`src/rtl/tank_pkg.sv`:
```
// Shared tank-state encoding and sensor-to-state mapping for the pump controller.
package tank_pkg;

   typedef enum logic [1:0] {
      EMPTY = 2'b00,
      HALF  = 2'b01,
      FAULT = 2'b10,
      FULL  = 2'b11
   } tank_state;

   localparam int RUN_W = 8;
   localparam int DEB_W = 4;

   // lo = lower sensor wet, hi = upper sensor wet; upper-only is physically impossible
   function automatic tank_state level_to_state(input logic lo, input logic hi);
      tank_state st;
      case ({lo, hi})
         2'b11:   st = FULL;
         2'b10:   st = HALF;
         2'b00:   st = EMPTY;
         default: st = FAULT;
      endcase
      return st;
   endfunction

endpackage

```
`src/rtl/sensor_debounce.sv`:
```
// Level-sensor debounce: output follows raw after DEB consecutive differing samples.
module sensor_debounce
   import tank_pkg::*;
#(
   parameter int DEB = 2
) (
   input  logic clk,
   input  logic reset,
   input  logic raw_i,
   output logic filt_o
);

   logic             filt_q, filt_d;
   logic [DEB_W-1:0] cnt_q, cnt_d;

   always_comb begin
      filt_d = filt_q;
      cnt_d  = '0;
      if (raw_i != filt_q) begin
         if (cnt_q == DEB_W'(DEB - 1)) begin
            filt_d = raw_i;
         end else begin
            cnt_d = cnt_q + 1'b1;
         end
      end
   end

   always_ff @(posedge clk) begin
      if (!reset) begin
         filt_q <= 1'b1;
         cnt_q  <= '0;
      end else begin
         filt_q <= filt_d;
         cnt_q  <= cnt_d;
      end
   end

   assign filt_o = filt_q;

endmodule

```
`src/rtl/multi_pump_ctrl.sv`:
```
// Multi-pump sump controller: debounced level sensors pick a tank state, pumps
// follow it with round-robin lead rotation and per-pump minimum run time.
//
//   state | meaning
//   FULL  | both sensors wet, all pumps released
//   HALF  | lower wet only, lead pump runs
//   EMPTY | both dry, every enabled pump runs
//   FAULT | upper wet with lower dry, all pumps forced off
module multi_pump_ctrl
   import tank_pkg::*;
#(
   parameter  int NPUMP   = 4,
   parameter  int MIN_RUN = 8,
   parameter  int DEB     = 2,
   localparam int LW      = (NPUMP > 2) ? $clog2(NPUMP) : 1
) (
   input  logic             clk,
   input  logic             reset,
   input  logic             I,
   input  logic             S,
   input  logic [NPUMP-1:0] pump_en,
   output logic [NPUMP-1:0] pump,
   output logic [1:0]       state,
   output logic             fault,
   output logic [LW-1:0]    lead
);

   logic          i_filt, s_filt, any_en;
   tank_state     state_q, state_d, prev_q;
   logic          fault_q, fault_d;
   logic [LW-1:0] lead_q, lead_d;

   sensor_debounce #(.DEB(DEB)) u_deb_i (.clk(clk), .reset(reset), .raw_i(I), .filt_o(i_filt));
   sensor_debounce #(.DEB(DEB)) u_deb_s (.clk(clk), .reset(reset), .raw_i(S), .filt_o(s_filt));

   // Closest enabled index strictly after cur (wrapping); cur itself only as last resort.
   function automatic logic [LW-1:0] next_lead(input logic [LW-1:0] cur,
                                               input logic [NPUMP-1:0] en);
      logic [LW-1:0] r;
      logic [LW-1:0] sel;
      int            idx;
      r = cur;
      for (int i = NPUMP; i >= 1; i--) begin
         idx = (int'(cur) + i) % NPUMP;
         sel = LW'(idx);
         if (en[sel]) r = sel;
      end
      return r;
   endfunction

   always_comb begin
      any_en  = |pump_en;
      state_d = level_to_state(i_filt, s_filt);
      fault_d = (state_d == FAULT) || !any_en;
      lead_d  = lead_q;
      // prev_q lags state_q by one edge, so lead moves on the edge after HALF is entered
      if (any_en && state_q == HALF && (prev_q != HALF || !pump_en[lead_q])) begin
         lead_d = next_lead(lead_q, pump_en);
      end
   end

   always_ff @(posedge clk) begin
      if (!reset) begin
         state_q <= FULL;
         prev_q  <= FULL;
         fault_q <= 1'b0;
         lead_q  <= LW'(NPUMP - 1);
      end else begin
         state_q <= state_d;
         prev_q  <= state_q;
         fault_q <= fault_d;
         lead_q  <= lead_d;
      end
   end

   for (genvar k = 0; k < NPUMP; k++) begin : g_pump
      logic             on_q, on_d, req, kill;
      logic [RUN_W-1:0] run_q, run_d;

      always_comb begin
         req = 1'b0;
         case (state_q)
            EMPTY:   req = 1'b1;
            HALF:    req = (lead_d == LW'(k));
            default: req = 1'b0;
         endcase
         kill  = (state_q == FAULT) || !pump_en[k];
         on_d  = 1'b0;
         run_d = '0;
         if (!kill) begin
            on_d  = req || (on_q && run_q != '0);
            run_d = run_q;
            if (on_d && !on_q) begin
               run_d = RUN_W'(MIN_RUN - 1);
            end else if (on_q && run_q != '0) begin
               run_d = run_q - 1'b1;
            end
         end
      end

      always_ff @(posedge clk) begin
         if (!reset) begin
            on_q  <= 1'b0;
            run_q <= '0;
         end else begin
            on_q  <= on_d;
            run_q <= run_d;
         end
      end

      assign pump[k] = on_q;
   end

   assign state = state_q;
   assign fault = fault_q;
   assign lead  = lead_q;

endmodule

```
`config.mk`:
```
export PLATFORM = ihp-sg13g2
export DESIGN_NAME = multi_pump_ctrl
export DESIGN_NICKNAME = d
export VERILOG_FILES = /design/src/rtl/tank_pkg.sv /design/src/rtl/sensor_debounce.sv /design/src/rtl/multi_pump_ctrl.sv
export SDC_FILE = /design/constraint.sdc
export NUM_CORES = 1
export LEC_CHECK = 0
export BUFFER_PORTS_ARGS = -buffer_cell sg13g2_buf_2
export CAP_MARGIN = 20
export CORE_ASPECT_RATIO = 1.5
export CORE_MARGIN = 25
export CORE_UTILIZATION = 40
export CTS_BUF_LIST = sg13g2_buf_4 sg13g2_buf_8
export DETAILED_ROUTE_END_ITERATION = 8
export PLACE_DENSITY_LB_ADDON = 0.1
export SYNTH_ARGS = -nofsm -noshare
export SYNTH_HDL_FRONTEND = slang
export SYNTH_SLANG_ARGS = --single-unit
export TNS_END_PERCENT = 5
```
`constraint.sdc`:
```
create_clock -name clk -period 1.8 [get_ports clk]
set_input_delay 0.27 -clock clk [delete_from_list [all_inputs] [get_ports clk]]
set_output_delay 0.27 -clock clk [all_outputs]
set_load 0.01 [all_outputs]
```
`ihp-sg13g2_excerpts/config.mk`:
```
# From ihp-sg13g2/config.mk (excerpt)
# The design's config.mk overrides what is set with ?=.
export DONT_USE_CELLS += \
sg13g2_lgcp_1 \
sg13g2_sighold \
sg13g2_slgcp_1 \
sg13g2_dfrbp_2
export IO_PLACER_V ?= Metal2
export IO_PLACER_H ?= Metal3
export CORE_MARGIN ?= 17.5
export PLACE_DENSITY ?= 0.65
export MIN_ROUTING_LAYER    ?= Metal2
export MAX_ROUTING_LAYER    ?= Metal5
```
`ihp-sg13g2_excerpts/tech.lef`:
```
# From ihp-sg13g2/lef/sg13g2_tech.lef (excerpt)
LAYER Metal2
  TYPE ROUTING ;
  DIRECTION VERTICAL ;
  PITCH 0.48 ;
  WIDTH 0.20 ;
END Metal2
LAYER Metal3
  TYPE ROUTING ;
  DIRECTION HORIZONTAL ;
  PITCH 0.42 ;
  WIDTH 0.20 ;
END Metal3
LAYER Metal4
  TYPE ROUTING ;
  DIRECTION VERTICAL ;
  PITCH 0.48 ;
  WIDTH 0.20 ;
END Metal4
LAYER Metal5
  TYPE ROUTING ;
  DIRECTION HORIZONTAL ;
  PITCH 0.42 ;
  WIDTH 0.20 ;
END Metal5
# From ihp-sg13g2/lef/sg13g2_stdcell.lef (excerpt)
SITE CoreSite
  CLASS CORE ;
  SIZE 0.48 BY 3.78 ;
END CoreSite
```
`ihp-sg13g2_excerpts/setRC.tcl`:
```
# From ihp-sg13g2/setRC.tcl (excerpt)
# Resistance in kohm and capacitance in pF, per um of wire. Final timing uses extracted values instead.
set_layer_rc -layer Metal2 -resistance 2.53519E-03 -capacitance 1.69121E-04
set_layer_rc -layer Metal3 -resistance 1.54329E-03 -capacitance 1.82832E-04
set_layer_rc -layer Metal4 -resistance 6.31424E-04 -capacitance 1.66454E-04
set_layer_rc -layer Metal5 -resistance 6.84051E-04 -capacitance 8.57431E-05
set_wire_rc -signal -resistance 2.07259E-03 -capacitance 1.73072E-04
set_wire_rc -clock -resistance 2.48603E-03 -capacitance 1.44812E-04
```
`ihp-sg13g2_excerpts/cells.lib`:
```
/* Excerpt of the cell library that the flow read, with its values unchanged. It holds, for a
   selection of cell families, the type with the most instances after synthesis of the first run.
   Some cells of the worst setup path after synthesis of the first run are included. Delay tables
   are given for some arcs of that path. Everything else is left out. */
/* ihp-sg13g2/lib/sg13g2_stdcell_typ_1p20V_25C.lib */
library (sg13g2_stdcell_typ_1p20V_25C) {
  delay_model : table_lookup;
  capacitive_load_unit (1,pf);
  leakage_power_unit : "1pW";
  time_unit : "1ns";
  voltage_unit : "1V";
  input_threshold_pct_fall : 50;
  input_threshold_pct_rise : 50;
  nom_temperature : 25;
  nom_voltage : 1.2;
  output_threshold_pct_fall : 50;
  output_threshold_pct_rise : 50;
  slew_lower_threshold_pct_fall : 20;
  slew_lower_threshold_pct_rise : 20;
  slew_upper_threshold_pct_fall : 80;
  slew_upper_threshold_pct_rise : 80;
  operating_conditions (sg13g2_stdcell_typ_1p20V_25C) {
    process : 1;
    temperature : 25;
    voltage : 1.2;
  }
  lu_table_template (TIMING_DELAY_7x7ds1) {
    variable_1 : input_net_transition;
    variable_2 : total_output_net_capacitance;
  }
  cell (sg13g2_a21oi_1) {
    area : 9.072;
    cell_leakage_power : 114.477;
    pin (Y) {
      direction : "output";
      function : "!((A1*A2)+B1)";
    }
    pin (A1) {
      direction : "input";
      capacitance : 0.00301392;
    }
    pin (A2) {
      direction : "input";
      capacitance : 0.00304949;
    }
    pin (B1) {
      direction : "input";
      capacitance : 0.00287829;
    }
  }
  cell (sg13g2_and3_1) {
    area : 12.7008;
    pin (X) {
      direction : "output";
      function : "(A*B*C)";
      timing () {
        related_pin : "B";
        timing_sense : positive_unate;
        timing_type : combinational;
        cell_fall (TIMING_DELAY_7x7ds1) {
          index_1 ("0.0186, 0.0966, 0.174, 0.3294, 0.6408, 1.263, 2.5074");
          index_2 ("0.001, 0.0234, 0.039, 0.0648, 0.108, 0.18, 0.3");
          values ( \
            "0.0656577, 0.1233, 0.158554, 0.216025, 0.312122, 0.472035, 0.738394", \
            "0.102498, 0.161188, 0.196473, 0.254147, 0.350312, 0.510173, 0.776378", \
            "0.126763, 0.187159, 0.222501, 0.280332, 0.376346, 0.536444, 0.802641", \
            "0.161503, 0.22569, 0.261164, 0.319097, 0.415339, 0.575236, 0.841622", \
            "0.20901, 0.28044, 0.316142, 0.374215, 0.47055, 0.62985, 0.896479", \
            "0.266823, 0.351106, 0.388785, 0.446504, 0.542639, 0.702145, 0.968107", \
            "0.333945, 0.437544, 0.479415, 0.539161, 0.636429, 0.795597, 1.06211" \
          );
        }
      }
    }
    pin (A) {
      direction : "input";
      capacitance : 0.00253572;
    }
    pin (B) {
      direction : "input";
      capacitance : 0.00251441;
    }
    pin (C) {
      direction : "input";
      capacitance : 0.00252248;
    }
  }
  cell (sg13g2_buf_4) {
    area : 14.5152;
    pin (X) {
      direction : "output";
      function : "A";
      timing () {
        related_pin : "A";
        timing_sense : positive_unate;
        timing_type : combinational;
        cell_fall (TIMING_DELAY_7x7ds1) {
          index_1 ("0.0186, 0.0966, 0.174, 0.3294, 0.6408, 1.263, 2.5074");
          index_2 ("0.001, 0.0936, 0.156, 0.2592, 0.432, 0.72, 1.2");
          values ( \
            "0.0624446, 0.126646, 0.162059, 0.219971, 0.3164, 0.47678, 0.744084", \
            "0.0998451, 0.165055, 0.200625, 0.258456, 0.354944, 0.515315, 0.782426", \
            "0.124525, 0.191821, 0.227359, 0.285247, 0.381483, 0.541902, 0.809068", \
            "0.159644, 0.231784, 0.267445, 0.325087, 0.421314, 0.581694, 0.848629", \
            "0.206049, 0.287523, 0.324136, 0.381138, 0.476863, 0.636349, 0.903047", \
            "0.260422, 0.356317, 0.393672, 0.451581, 0.546171, 0.704788, 0.970741", \
            "0.316414, 0.433542, 0.476436, 0.536923, 0.632485, 0.792146, 1.05667" \
          );
        }
      }
    }
    pin (A) {
      direction : "input";
      capacitance : 0.00370215;
    }
  }
  cell (sg13g2_dfrbpq_1) {
    area : 48.9888;
    cell_leakage_power : 510.516;
    pin (Q) {
      direction : "output";
      function : "IQ";
    }
    pin (CLK) {
      direction : "input";
      capacitance : 0.00276968;
    }
    pin (D) {
      direction : "input";
      capacitance : 0.00141962;
    }
    pin (RESET_B) {
      direction : "input";
      capacitance : 0.00508666;
    }
    ff (IQ,IQN) {
      clear : "RESET_B'";
      clocked_on : "CLK";
      next_state : "D";
    }
  }
  cell (sg13g2_nand2_1) {
    area : 7.2576;
    cell_leakage_power : 81.2456;
    pin (Y) {
      direction : "output";
      function : "!(A*B)";
    }
    pin (A) {
      direction : "input";
      capacitance : 0.00288593;
    }
    pin (B) {
      direction : "input";
      capacitance : 0.00297812;
    }
  }
  cell (sg13g2_nor2_1) {
    area : 7.2576;
    cell_leakage_power : 82.9235;
    pin (Y) {
      direction : "output";
      function : "!(A+B)";
    }
    pin (A) {
      direction : "input";
      capacitance : 0.00304068;
    }
    pin (B) {
      direction : "input";
      capacitance : 0.00291906;
    }
  }
}
```
After elaboration in Yosys (flattened, before gate mapping)
Cells that the tools add are included.
{ "word_totals": {"regBits": 53, "input_bits": 8, "word_cells": 133} }
{ "classes": {"add_sub_neg": 10, "n_lt_le_gt_ge": 5, "n_eq_ne": 13, "n_mux": 28, "n_bitwise": 3, "n_reduce_logical": 54} }
{ "op_table": {"columns": ["op", "n"], "rows": [
  ["$reduce_bool 8->1", 4],
  ["$sub 8x1->8 const B", 4],
  ["$mux 3", 8],
  ["$reduce_or 3->1", 6],
  ["$lt 2x3->1 const B", 5],
  ["$eq 2x2->1 const B", 6],
  ["$bmux 1 s2", 5],
  ["$logic_and 1x1->1", 10],
  ["$logic_not 1->1", 10],
  ["$logic_or 1x1->1", 10],
  ["$mux 2", 5],
  ["$add 4x1->4 const B", 2],
  ["$eq 4x1->1 const B", 2],
  ["$pmux 1 s2", 4],
  ["$reduce_bool 2->1", 4],
  ["$reduce_or 2->1", 4],
  ["$logic_not 2->1", 3],
  ["$pmux 2 s3", 1],
  ["$mux 1", 5],
  ["$add 2x1->2 const B", 2],
  ["$add 2x2->2 const B", 2],
  ["$eq 2x1->1 const B", 2],
  ["$reduce_and 2->1", 2],
  ["$reduce_or 4->1", 1],
  ["3 further kinds", 6]
]} }

Depth between registers and ports, before layout
Gate-level depths: netlist of the first run.
{ "logic_depth": {"ltp_word": 13, "ltp_mapped": 8, "mapped_depth_nobuf": 7} }

Cells and area by module
From an unflattened synthesis of the first run, not the netlist that was laid out.
{ "unflattened": {"hier_cells": 330, "hier_area_um2": 5171.0} }
{ "modules_own_cells": {"columns": ["module", "instances", "cells_each", "area_per_inst_um2"], "rows": [
  ["multi_pump_ctrl", 1, 286, 4303.7],
  ["sensor_debounce", 2, 22, 433.6]
]} }

Least setup slack after synthesis of the first run
Ideal clock, no wire load.
{ "synth_path": {"path_kind": "register -> register", "startpoint": "register lead_q[0] (netlist: lead[0])", "endpoint": "register g_pump[0].run_q[0]", "setup_ns": 0.128, "arrival_time_ns": 1.192, "slack_ns": 0.480, "stages_incl_launch_ff": 9, "path_buffers": 1, "period_less_slack_ns": 1.320, "path_cell_list": "dfrbpq_1 mux2_1 nand3_1 nand3_1 or4_1 buf_4 and3_1 o21ai_1 a21oi_1"} }
{ "synth_between": {"elab_chain_len": 13} }
{ "synth_rtl": {"columns": ["item", "line_no", "source"], "rows": [
  ["from (decl)", "multi_pump_ctrl.sv:31", "logic [LW-1:0] lead_q, lead_d;"],
  ["from (signal assigned)", "multi_pump_ctrl.sv:67", "lead_q <= LW'(NPUMP - 1);"],
  ["from (signal assigned)", "multi_pump_ctrl.sv:72", "lead_q <= lead_d;"],
  ["$add 2x1->2", "multi_pump_ctrl.sv:44", "idx = (int'(cur) + i) % NPUMP;"],
  ["$bmux 1 s2", "multi_pump_ctrl.sv:46", "if (en[sel]) r = sel;"],
  ["$mux 1 (not written as such)", "multi_pump_ctrl.sv:46", null],
  ["$mux 2 (4 in a row)", "multi_pump_ctrl.sv:46", null],
  ["$mux 2 *", "multi_pump_ctrl.sv:57", "if (any_en && state_q == HALF && (prev_q != HALF || !pump_en[lead_q])) begin"],
  ["$logic_not 2->1 *", "multi_pump_ctrl.sv:84", "HALF: req = (lead_d == LW'(k));"],
  ["$pmux 1 s2 *", "multi_pump_ctrl.sv:82", "case (state_q)"],
  ["$logic_or 1x1->1 *", "multi_pump_ctrl.sv:91", "on_d = req || (on_q && run_q != '0);"],
  ["$logic_and 1x1->1 *", "multi_pump_ctrl.sv:93", "if (on_d && !on_q) begin"],
  ["$mux 3 / $reduce_bool 2->1 (equally long branches)", null, null],
  ["to (signal assigned)", "multi_pump_ctrl.sv:107", "run_q <= run_d;"],
  ["to (decl)", "multi_pump_ctrl.sv:78", "logic [RUN_W-1:0] run_q, run_d;"]
]} }
Every way passes the cells marked *; elsewhere a longest branch is shown, timed or not. The select of a mux whose other input is x is not followed.
A chain may end at the register's enable or synchronous reset.

Worst setup path after layout of the first run
{ "layout_path": {"startpoint": "register lead_q[0] (netlist: lead[0])", "endpoint": "register g_pump[1].run_q[7]"} }
{ "layout_between": {"elab_chain_len": 13} }
{ "layout_rtl": {"columns": ["item", "line_no"], "rows": [
  ["$add 2x1->2", "multi_pump_ctrl.sv:44"],
  ["$bmux 1 s2", "multi_pump_ctrl.sv:46"],
  ["$mux 1 (not written as such)", "multi_pump_ctrl.sv:46"],
  ["$mux 2 (4 in a row)", "multi_pump_ctrl.sv:46"],
  ["$mux 2 *", "multi_pump_ctrl.sv:57"],
  ["$eq 2x1->1 *", "multi_pump_ctrl.sv:84"],
  ["$pmux 1 s2 *", "multi_pump_ctrl.sv:82"],
  ["$logic_or 1x1->1 *", "multi_pump_ctrl.sv:91"],
  ["$logic_and 1x1->1 *", "multi_pump_ctrl.sv:93"],
  ["$reduce_or 3->1 (no line) *", null],
  ["to (signal assigned)", "multi_pump_ctrl.sv:107"],
  ["to (decl)", "multi_pump_ctrl.sv:78"]
]} }
Marks and branches as above.

Use of the excerpt's cells after synthesis of the first run
{ "synth_cell_usage": {"columns": ["cell", "n", "area_um2"], "rows": [
  ["dfrbpq_1", 53, 2596.4],
  ["a21oi_1", 30, 272.2],
  ["nor2_1", 26, 188.7],
  ["nand2_1", 22, 159.7],
  ["and3_1", 5, 63.5],
  ["buf_4", 2, 29.0],
  ["other types (25)", 149, 1565.8],
  ["all cells", 287, 4875.3]
]} }

Cell delays on the worst setup path before layout of the first run
Ideal clock, no wire load.
{ "synth_path_start": {"path_kind": "register -> register", "launch_clock_arrival_ns": 0.0000} }
{ "synth_arcs": {"columns": ["cell", "arc", "edge_in_out", "in_slew_ns", "fanout", "load_cap_pF", "cell_delay_ns", "t_out_ns"], "rows": [
  ["dfrbpq_1", "CLK->Q", "rise->rise", 0.0000, 7, 0.0324, 0.2374, 0.2374],
  ["mux2_1", "S->X", "rise->fall", 0.1391, 1, 0.0029, 0.1892, 0.4266],
  ["nand3_1", "C->Y", "fall->rise", 0.0344, 1, 0.0031, 0.0438, 0.4704],
  ["nand3_1", "C->Y", "rise->fall", 0.0369, 4, 0.0154, 0.1512, 0.6216],
  ["or4_1", "D->X", "fall->fall", 0.1533, 1, 0.0036, 0.1940, 0.8156],
  ["buf_4", "A->X", "fall->fall", 0.0451, 8, 0.0251, 0.0920, 0.9076],
  ["and3_1", "B->X", "fall->fall", 0.0347, 2, 0.0063, 0.0870, 0.9945],
  ["o21ai_1", "A2->Y", "fall->rise", 0.0327, 3, 0.0090, 0.1203, 1.1148],
  ["a21oi_1", "A1->Y", "rise->fall", 0.1249, 1, 0.0014, 0.0775, 1.1923]
]} }
{ "synth_path_end": {"arrival_time_ns": 1.1923, "required_ns": 1.6720, "slack_ns": 0.4796} }

==> results.txt, run 1 <==
Count leader, synth = dfrbpq_1
Total Nets Final = 370
Tap Cells = 0
# IOs = 17
Die X = 140 um
First-pass GRT wire length = 12200 um
Via density = 5.56
Flop2flop setup slack = 0.26 ns
Total of max-cap violations = 0
Place WS = 0.230 ns
Routed Antenna Nets = 0
Most Frequent Cell on Critical Path = nand3_1
Worst-Skew Late Latency = 0.24 ns
Vias = 2018
Worst Hold Class = in -> reg
Hold Path Depth = 2
Max VDD drop = 4.88 mV
CP Launch Type = register
Layout Skew = 0.00597 ns
Slew @ Worst Pin = 0.444 ns
Final hold viol count = 0
Fin crit period = 1.54 ns
DR WL Metal4 = 126 um
Setup Buffers After CTS = 0
Leakage power = 409 nW
HPWL Detailed = 5550 um
Synth area leader = dfrbpq_1
Mapped Cells = 287
Clock transition at the registers of the reported paths = 0.05 ns
Initial antenna violation count = 0
Fin Setup TNS = 0 ns
Initial Util = 41.3%
Crit path max fanout = 8
Share of the synthesized area in the top cell type = 53.3%
Max Slew Vio Count = 0
Cts bufs inserted = 9
Status = finished clean
CTS resizes = 0
Core region area = 0.0118 mm2
Diodes inserted = 0
Area growth syn-to-layout = 12.8%
Post-route setup slack = 0.257 ns
H-tree levels = 3
Top post-synthesis cells by area = dfrbpq_1, a21oi_1, nor2_1
Row Count = 35
RSZ-0062 raised after global routing = false
Worst EP required = 1.93 ns
Crit path capture type = register
Final setup viols = 0
Largest net degree at the start of global routing = 9
Die H = 185 um
Yosys cell types = 31
Min-delay src = reset
Grt total ovfl = 0
Setup CP Type = reg -> reg
Cell Chain, Critical Path = mux2_1 > nand3_1 > nand3_1 > o21ai_1 > buf_1 > nand2_2 > a21oi_2 > and3_1
Rel. slew slack = 82.3%
GR Util All Layers = 4.23%
Post-Route WL = 7270 um
DRC = 0
Initial DRT Pass Iterations = 4
Max clock buf depth = 2
Post-synthesis cell area = 0.00488 mm2
Worst r2r path cells = 8
Max-fanout violation count = 0
Pwr Density = 392 mW/mm2
Fin crit share = 85.7%
Die area = 0.0260 mm2
CP max-delay cell = dfrbpq_1
Max incr delay on CP = 0.28 ns
Yosys reg bits = 53
Metal3 wire len = 2920 um
Root buffer cell = buf_4
Critical path startpoint = lead[0]
Top sig layer = Metal4
Metal2 Wirelength = 4220 um
CTS tree = built
GPL Wtd Cong = 0.491
Seq/Total Area, Yosys = 53.3%
Synth warnings = 1
Starting DRT DRC Count = 121
Hold_buf cts = 0
RR Endpoint = g_pump[1].run_q[7]
CP arrival = 1.67 ns
Hold Path Sink = u_deb_i.filt_o
Vias in the first global route = 2019
I/O Buffers = 16
Max Clock Freq = 0.648 GHz
Synth Flop Type = dfrbpq_1
DR WL/cell = 20.0 um
Post-synth top cells = dfrbpq_1, a21oi_1, nor2_1
Clk sinks = 53
Reg2reg start = lead[0]
Syn avg cell area = 17.0 um2
Share of cells above drive strength 1 = 8.26%
-- area by class of cell --
| type | count | area, um2 |
|---|---|---|
| fillers | 725 | 6310 |
| flip-flops and latches | 53 | 2600 |
| multi-input cells | 212 | 2120 |
| tie cells | 53 | 385 |
| repair buffers | 21 | 181 |
| clock buffers | 9 | 131 |
| inverters | 12 | 65.3 |
| clock inverters | 3 | 16.3 |
-- registers in the layout, summed over array words and instances, names as in the netlist, 2 cells and up --
register and cells:
lead 2, prev_q 2, g_pump.run_q 32, u_deb_s.cnt_q 4, state 2, g_pump.on_q 4
u_deb_i.cnt_q 4
-- where the power goes --
part	internal [mW]	switching, mW
Sequential	1.59	0.0120
Clock	0.189	0.254
Combinational	0.0414	0.0705
Total	1.82	0.336
-- logic make-up (layout without fill, tap and decap cells) --
group	Yosys count	in the layout	synth area share, %
compound gates	54	54	10.8
buf+inv	21	45	3.01
simple gates	130	130	24.0
xor+xnor	23	23	6.85
mux	5	5	1.94
flops	53	53	53.3
other cells	1	53	0.149
-- per-stage QoR --
step / cells / instance area, um2 / util [%] / hold slack (ns) / total power, mW
after global placement: 351 / 5350 / 45.3 / 0.272 / 1.74
after detailed placement: 351 / 5350 / 45.3 / 0.271 / 1.74
after global routing: 363 / 5500 / 46.6 / 0.174 / 2.24
final: 363 / 5500 / 46.6 / 0.198 / 2.16
after floorplan: 339 / 5250 / - / 0.256 / 1.70
after CTS: 363 / 5500 / 46.6 / 0.189 / 2.18
-- how the worst max path moves through the flow --
| stage | to | slack (ns) | cells after the start |
|---|---|---|---|
| floorplan | g_pump[0].run_q[0] | 0.48 | 8 |
| global placement | g_pump[0].run_q[2] | 0.27 | 8 |
| CTS | g_pump[1].run_q[7] | 0.25 | 8 |
| detailed placement | g_pump[0].run_q[5] | 0.23 | 9 |
| global route | g_pump[3].run_q[1] | 0.1 | 8 |
| finish | g_pump[1].run_q[7] | 0.26 | 8 |
-- layout by cell type, fill, tap and decap left out, types with 5 or more instances in the layout --
master	count
dfrbpq_1	53
tiehi	53
a21oi_1	30
nor2_1	26
nand2_1	22
nand3_1	17
o21ai_1	17
buf_2	16
inv_1	15
nor3_1	14
xor2_1	13
xnor2_1	10
nand2b_1	9
buf_4	9
nor2b_1	7
and2_1	6
nor4_1	5
and3_1	5
or3_1	5
buf_1	5
-- layer usage --
metal	global-route usage (%)	up-vias
Metal1	-	1123
Metal2	11.4	863
Metal3	6.21	32
Metal4	0	0
Metal5	0	-
-- worst max-delay path, delay by kind of cell, from the launching register on --
family          cells  cell delay [ns]
compound gates      2             0.26
buf+inv             1             0.18
flops               1             0.28
mux                 1             0.19
simple gates        4             0.51
Note: power is estimated with default switching activity, not from simulation.
==> inputs of run 2 (changes only) <==
--- a/config.mk
+++ b/config.mk
@@ -8,12 +8,13 @@
 export BUFFER_PORTS_ARGS = -buffer_cell sg13g2_buf_2
 export CAP_MARGIN = 20
 export CORE_ASPECT_RATIO = 1.5
-export CORE_MARGIN = 25
+export CORE_MARGIN = 20
 export CORE_UTILIZATION = 40
 export CTS_BUF_LIST = sg13g2_buf_4 sg13g2_buf_8
 export DETAILED_ROUTE_END_ITERATION = 8
 export PLACE_DENSITY_LB_ADDON = 0.1
 export SYNTH_ARGS = -nofsm -noshare
 export SYNTH_HDL_FRONTEND = slang
+export SYNTH_HIERARCHICAL = 1
 export SYNTH_SLANG_ARGS = --single-unit
 export TNS_END_PERCENT = 5
==> run 2 against run 1 <==
Via count increased by 11%. Sequential cell count did not move. Global-route usage increased by 0.75 points. Largest power group unchanged.
==> results.txt, run 2 <==
Status = finished clean (unchanged)
Vias = 2238 (was 2018)
Syn avg cell area = 15.7 um2 (was 17.0 um2)
Fin crit period = 1.51 ns (was 1.54 ns)
Initial antenna violation count = 0 (unchanged)
Worst Hold Class = in -> reg (unchanged)
Yosys reg bits = 53 (unchanged)
Die X = 133 um (was 140 um)
Metal2 Wirelength = 4660 um (was 4220 um)
Post-synth top cells = dfrbpq_1, a21oi_1, nor2_1 (unchanged)
Reg2reg start = lead[0] (unchanged)
I/O Buffers = 16 (unchanged)
Root buffer cell = buf_4 (unchanged)
First-pass GRT wire length = 13200 um (was 12200 um)
Starting DRT DRC Count = 85 (was 121)
GR Util All Layers = 4.99% (was 4.23%)
HPWL Detailed = 6130 um (was 5550 um)
Cell Chain, Critical Path = mux2_2 > nand3_1 > and3_1 > a21oi_1 > nor4_2 > nor4_1 > nor2_1 (was mux2_1 > nand3_1 > nand3_1 > o21ai_1 > buf_1 > nand2_2 > a21oi_2 > and3_1)
Flop2flop setup slack = 0.29 ns (was 0.26 ns)
Final hold slack = 0.256 ns (was 0.198 ns)
DR WL Metal4 = 121 um (was 126 um)
Reg with most FFs = g_pump.run_q (unchanged)
Non-Filler Instances = 406 (was 363)
Max Slew Vio Count = 0 (unchanged)
Post-route setup slack = 0.291 ns (was 0.257 ns)
Fin Setup TNS = 0 ns (unchanged)
Largest net degree at the start of global routing = 9 (unchanged)
Initial DRT Pass Iterations = 4 (unchanged)
Register area = 0.00260 mm2 (unchanged)
Setup CP Type = reg -> reg (unchanged)
Final setup viols = 0 (unchanged)
Max-fanout violation count = 0 (unchanged)
Synth area leader = dfrbpq_1 (unchanged)
Synth warnings = 5 (was 1)
Min-delay src = reset (unchanged)
Cts bufs inserted = 9 (unchanged)
Total Nets Final = 413 (was 370)
CP max-delay cell = nor4_2 (was dfrbpq_1)
Max clock buf depth = 2 (unchanged)
Worst-Skew Late Latency = 0.24 ns (about the same)
Count leader, synth = dfrbpq_1 (unchanged)
Vias in the first global route = 2245 (was 2019)
Filler cells = 798 (was 725)
Share of cells above drive strength 1 = 8.62% (was 8.26%)
Most frequent cells in the layout = dfrbpq_1, tiehi, a21oi_1, nor2_1, nand2_1 (unchanged)
Synth Flop Type = dfrbpq_1 (unchanged)
CTS tree = built (unchanged)
Diodes inserted = 0 (unchanged)
Post-Route WL = 7760 um (was 7270 um)
Fin crit share = 83.8% (was 85.7%)
Clk sinks = 53 (unchanged)
Placed cells = 394 (was 351)
Layout Skew = 0.00413 ns (was 0.00597 ns)
GPL Wtd Cong = 0.479 (was 0.491)
Die H = 179 um (was 185 um)
Grt total ovfl = 0 (unchanged)
Crit path capture type = register (unchanged)
Hold_buf cts = 0 (unchanged)
Setup Buffers After CTS = 0 (unchanged)
CP Launch Type = register (unchanged)
DRC = 0 (unchanged)
Max reg flops = 32 (unchanged)
Finished Core Util = 45.9% (was 46.6%)
Power Total = 2.15 mW (was 2.16 mW)
CTS resizes = 0 (unchanged)
Place WS = 0.199 ns (was 0.230 ns)
Total of max-cap violations = 0 (unchanged)
Max Clock Freq = 0.663 GHz (was 0.648 GHz)
Critical path startpoint = lead[0] (unchanged)
Metal3 wire len = 2970 um (was 2920 um)
Top post-synthesis cells by area = dfrbpq_1, a21oi_1, nor2_1 (unchanged)
Max VDD drop = 3.96 mV (was 4.88 mV)
WP buf/inv = 0 (was 1)
Core region area = 0.0126 mm2 (was 0.0118 mm2)
H-tree levels = 3 (unchanged)
Worst EP required = 1.92 ns (was 1.93 ns)
Max incr delay on CP = 0.34 ns (was 0.28 ns)
Row Count = 36 (was 35)
Final hold viol count = 0 (unchanged)
Crit path max fanout = 8 (unchanged)
Via density = 5.51 (was 5.56)
Die area = 0.0238 mm2 (was 0.0260 mm2)
Crit-path leading delay family = simple AND/OR/NAND/NOR gates (unchanged)
Seq/Total Area, Yosys = 50.2% (was 53.3%)
Tap Cells = 0 (unchanged)
Area growth syn-to-layout = 11.9% (was 12.8%)
Share of the synthesized area in the top cell type = 50.2% (was 53.3%)
CP arrival = 1.63 ns (was 1.67 ns)
Placed cell area = 0.00564 mm2 (was 0.00535 mm2)
Slew @ Worst Pin = 0.351 ns (was 0.444 ns)
Yosys cell types = 35 (was 31)
RSZ-0062 raised after global routing = false (unchanged)
DR WL/cell = 19.1 um (was 20.0 um)
Post-synthesis cell area = 0.00517 mm2 (was 0.00488 mm2)
Pwr Density = 372 mW/mm2 (was 392 mW/mm2)
Routed Antenna Nets = 0 (unchanged)
# IOs = 17 (unchanged)
Final Cell Area = 0.00579 mm2 (was 0.00550 mm2)
Area of the multi-input gates = 0.00234 mm2 (was 0.00212 mm2)
Leakage power = 437 nW (was 409 nW)
Mapped Cells = 330 (was 287)
Clock transition at the registers of the reported paths = 0.05 ns (about the same)
Initial Util = 41.0% (was 41.3%)
Rel. slew slack = 86.0% (was 82.3%)
[run 2: changes by cell type after synthesis, moves of 6 or more]
cell	delta
nand2b_1	+8
nor2_1	+13
nor3_1	+13
a21oi_1	+11
inv_1	+6
nand3_1	-7
nand2_1	+10
[run 2: final cells by class]
class | count | area share [%]
tie cells | 53 | 6.65
inverters | 21 | 2.20
clock inverters | 3 | 0.282
flip-flops and latches | 53 | 44.9
repair buffers | 22 | 3.26
multi-input cells | 245 | 40.5
clock buffers | 9 | 2.26
[run 2: kinds of logic (layout without fill, tap and decap cells)]
family | Yosys count | after routing | share of synthesized area (%)
other | 3 | 53 | 0.421
and+or+nand+nor | 162 | 162 | 27.8
buffers and inverters | 29 | 55 | 4.07
DFF | 53 | 53 | 50.2
xor gates and xnor gates | 13 | 13 | 3.65
AOI/OAI and AO/OA | 65 | 65 | 12.0
muxes | 5 | 5 | 1.79
[run 2: routing by layer]
metal	track usage, %	share of wire [%]
Metal2	14.1	60
Metal3	6.79	38
Metal4	0.101	1.6
Metal5	0	0.21
[run 2: final timing paths]
path / end / cells after the start
hold / removal: fault / 3
setup / recovery: g_pump[2].run_q[2] / 7
setup reg to reg: g_pump[2].run_q[2] / 7
hold reg to reg: g_pump[0].run_q[7] / 2
[run 2: tightest hold or removal path, stage by stage]
cell    delay [ns]
buf_2         0.09
inv_1         0.05
nor2_1        0.05
[run 2: where the power goes]
part | switching, mW | internal (mW) | total, mW
Sequential | 0.0133 | 1.59 | 1.60
Clock | 0.253 | 0.189 | 0.442
Combinational | 0.0698 | 0.0422 | 0.112
Total | 0.336 | 1.82 | 2.15
==> inputs of run 3 (changes only) <==
==> constraint.sdc (replaced) <==
create_clock -name clk -period 1.33 [get_ports clk]
set_input_delay 0.1995 -clock clk [delete_from_list [all_inputs] [get_ports clk]]
set_output_delay 0.1995 -clock clk [all_outputs]
set_load 0.01 [all_outputs]
==> run 3 against run 2 <==
The run now ends with negative setup slack unresolved. Clock power rose by 34%. First-iteration DRC count rose by 19%. Via count rose by 9.1%. Critical path depth rose by 2.
==> results.txt, run 3 (same netlist as run 2, synthesis figures left out) <==
Tap Cells = 0 (unchanged)
Combinational power share = 6.2% (was 5.2%)
Layout Skew = 0.00470 ns (was 0.00413 ns)
Global-route Metal4 utilization = 0.0406% (was 0.101%)
Final setup viols = 2 (was 0)
# IOs = 17 (unchanged)
GR peak layer = Metal2 (unchanged)
Max clock buf depth = 2 (unchanged)
Fin crit period = 1.34 ns (was 1.51 ns)
Core region area = 0.0126 mm2 (unchanged)
HPWL Detailed = 6310 um (was 6130 um)
GPL Wtd Cong = 0.482 (was 0.479)
GR Layer Usage Metal2 = 13.5% (was 14.1%)
CP Launch Type = register (unchanged)
I/O Buffers = 16 (unchanged)
Die H = 179 um (unchanged)
Via density = 5.46 (was 5.51)
Status = finished with violations (was finished clean)
Max Clock Freq = 0.747 GHz (was 0.663 GHz)
Switching share of power = 15.7% (was 15.6%)
Most common cell after layout, fill and taps aside = tiehi
Max-fanout violation count = 0 (unchanged)
First-pass GRT wire length = 13800 um (was 13200 um)
Worst r2r path cells = 9 (was 7)
Pwr Density = 474 mW/mm2 (was 372 mW/mm2)
Die area = 0.0238 mm2 (unchanged)
Setup CP Type = reg -> reg (unchanged)
H-tree levels = 3 (unchanged)
Crit path max fanout = 4 (was 8)
GR Util All Layers = 5.07% (was 4.99%)
Max Slew Vio Count = 0 (unchanged)
Finished Core Util = 49.2% (was 45.9%)
Worst-Skew Late Latency = 0.23 ns (was 0.24 ns)
Failing checks = negative setup slack
Leakage power = 414 nW (was 437 nW)
Post-route setup slack = -0.00932 ns (was 0.291 ns)
Initial DRT Pass Iterations = 4 (unchanged)
Filler cells = 787 (was 798)
RSZ-0062 raised after global routing = true (was false)
Total of max-cap violations = 0 (unchanged)
Starting DRT DRC Count = 101 (was 85)
DR WL/cell = 18.2 um (was 19.1 um)
Vias = 2441 (was 2238)
P_sw = 0.461 mW (was 0.336 mW)
Routed Antenna Nets = 0 (unchanged)
Diodes inserted = 0 (unchanged)
Row Count = 36 (unchanged)
Place WS = -0.0919 ns (was 0.199 ns)
Crit path capture type = register (unchanged)
Part of the power in registers = 73.6% (was 74.3%)
Metal3 Use GR = 7.54% (was 6.79%)
Int Pwr = 2.48 mW (was 1.82 mW)
Most frequent cells in the layout = tiehi, dfrbpq_1, a21oi_1, buf_1, nor2_1 (was dfrbpq_1, tiehi, a21oi_1, nor2_1, nand2_1)
Grt total ovfl = 0 (unchanged)
Clk network pwr share = 20.1% (was 20.5%)
Worst Hold Class = in -> reg (unchanged)
Clock transition at the registers of the reported paths = 0.05 ns (about the same)
Total Nets Final = 454 (was 413)
Post-Route WL = 8120 um (was 7760 um)
Fin crit share = 101% (was 83.8%)
Area growth syn-to-layout = 20.0% (was 11.9%)
Hold Path Depth = 3 (unchanged)
Initial antenna violation count = 0 (unchanged)
Final hold viol count = 0 (unchanged)
CTS tree = built (unchanged)
Cts bufs inserted = 9 (unchanged)
Max VDD drop = 5.25 mV (was 3.96 mV)
Max reg flops = 32 (unchanged)
Reg with most FFs = g_pump.run_q (unchanged)
Initial Util = 41.0% (unchanged)
Final Cell Area = 0.00620 mm2 (was 0.00579 mm2)
DRC = 0 (unchanged)
Hold_buf cts = 0 (unchanged)
Vias in the first global route = 2427 (was 2245)
Clk sinks = 53 (unchanged)
Placed cell area = 0.00589 mm2 (was 0.00564 mm2)
Worst EP required = 1.45 ns (was 1.92 ns)
Slew @ Worst Pin = 0.265 ns (was 0.351 ns)
Rel. slew slack = 89.4% (was 86.0%)
Die X = 133 um (unchanged)
Largest net degree at the start of global routing = 9 (unchanged)
Power Total = 2.94 mW (was 2.15 mW)
Root buffer cell = buf_4 (unchanged)
Share of cells above drive strength 1 = 13.6% (was 8.62%)
CP arrival = 1.46 ns (was 1.63 ns)
run 3: cell types whose count changed in the layout (fill, tap and decap cells not counted), moves of 3 or more:
cell / delta
nor3_1: -7
buf_1: +33
nand2_2: +3
nor3_2: +7
nand2_1: -3
buf_2: +6
run 3: worst max-delay path, stage by stage (launching register included):
cell      delay [ns]
dfrbpq_2        0.21
buf_8           0.08
o21ai_1         0.04
nand3_1         0.11
a21o_1          0.16
a21o_2          0.16
nor4_2          0.22
buf_1           0.13
nor4_1          0.05
nor2_1          0.05
run 3: final cells by class:
| cell class | instances | area [um2] | area share (%) |
|---|---|---|---|
| Timing Repair Buffer | 63 | 521 | 8.39 |
| Clock buffer | 9 | 131 | 2.11 |
| Tie cell | 53 | 385 | 6.20 |
| Multi-Input combinational cell | 245 | 2420 | 39.1 |
| Clock inverter | 3 | 16.3 | 0.263 |
| Inverter | 21 | 127 | 2.05 |
| Sequential cell | 53 | 2600 | 41.9 |
run 3: metrics by stage:
step / hold slack [ns] / std cells / TNS, ns
after floorplan: 0.264 / 380 / 0
after global placement: 0.283 / 427 / -0.609
after detailed placement: 0.283 / 427 / -1.47
after CTS: 0.157 / 441 / -0.0128
after global routing: 0.140 / 447 / -0.683
final: 0.153 / 447 / -0.0108
run 3: repair_timing:
item	CTS	global route
setup endpoints to repair	21	34
resized for setup	7	14
pin swaps	5	16
setup buffers	2	6
run 3: final timing paths:
check / from / to / slack [ns]
worst min-delay path: reset / fault / 0.15
worst max-delay path: lead[0] / g_pump[2].run_q[0] / -0.009
worst max register to register: lead[0] / g_pump[2].run_q[0] / -0.009
worst min register to register: g_pump[3].run_q[7] / g_pump[3].run_q[7] / 0.30
run 3: power by group through the flow:
| stage | sequential, mW | clock [mW] | combinational (mW) |
|---|---|---|---|
| final | 2.16 | 0.593 | 0.184 |
| after global routing | 2.16 | 0.680 | 0.207 |
| after CTS | 2.16 | 0.621 | 0.177 |
| after detailed placement | 2.19 | 0 | 0.172 |
| after global placement | 2.19 | 0 | 0.172 |
| after floorplan | 2.19 | 0 | 0.111 |
run 3: metal layers:
| metal | routed length (um) | part of all wire, % |
|---|---|---|
| Metal5 | 2 | 0.025 |
| Metal2 | 4590 | 57 |
| Metal3 | 3340 | 41 |
| Metal4 | 184 | 2.3 |
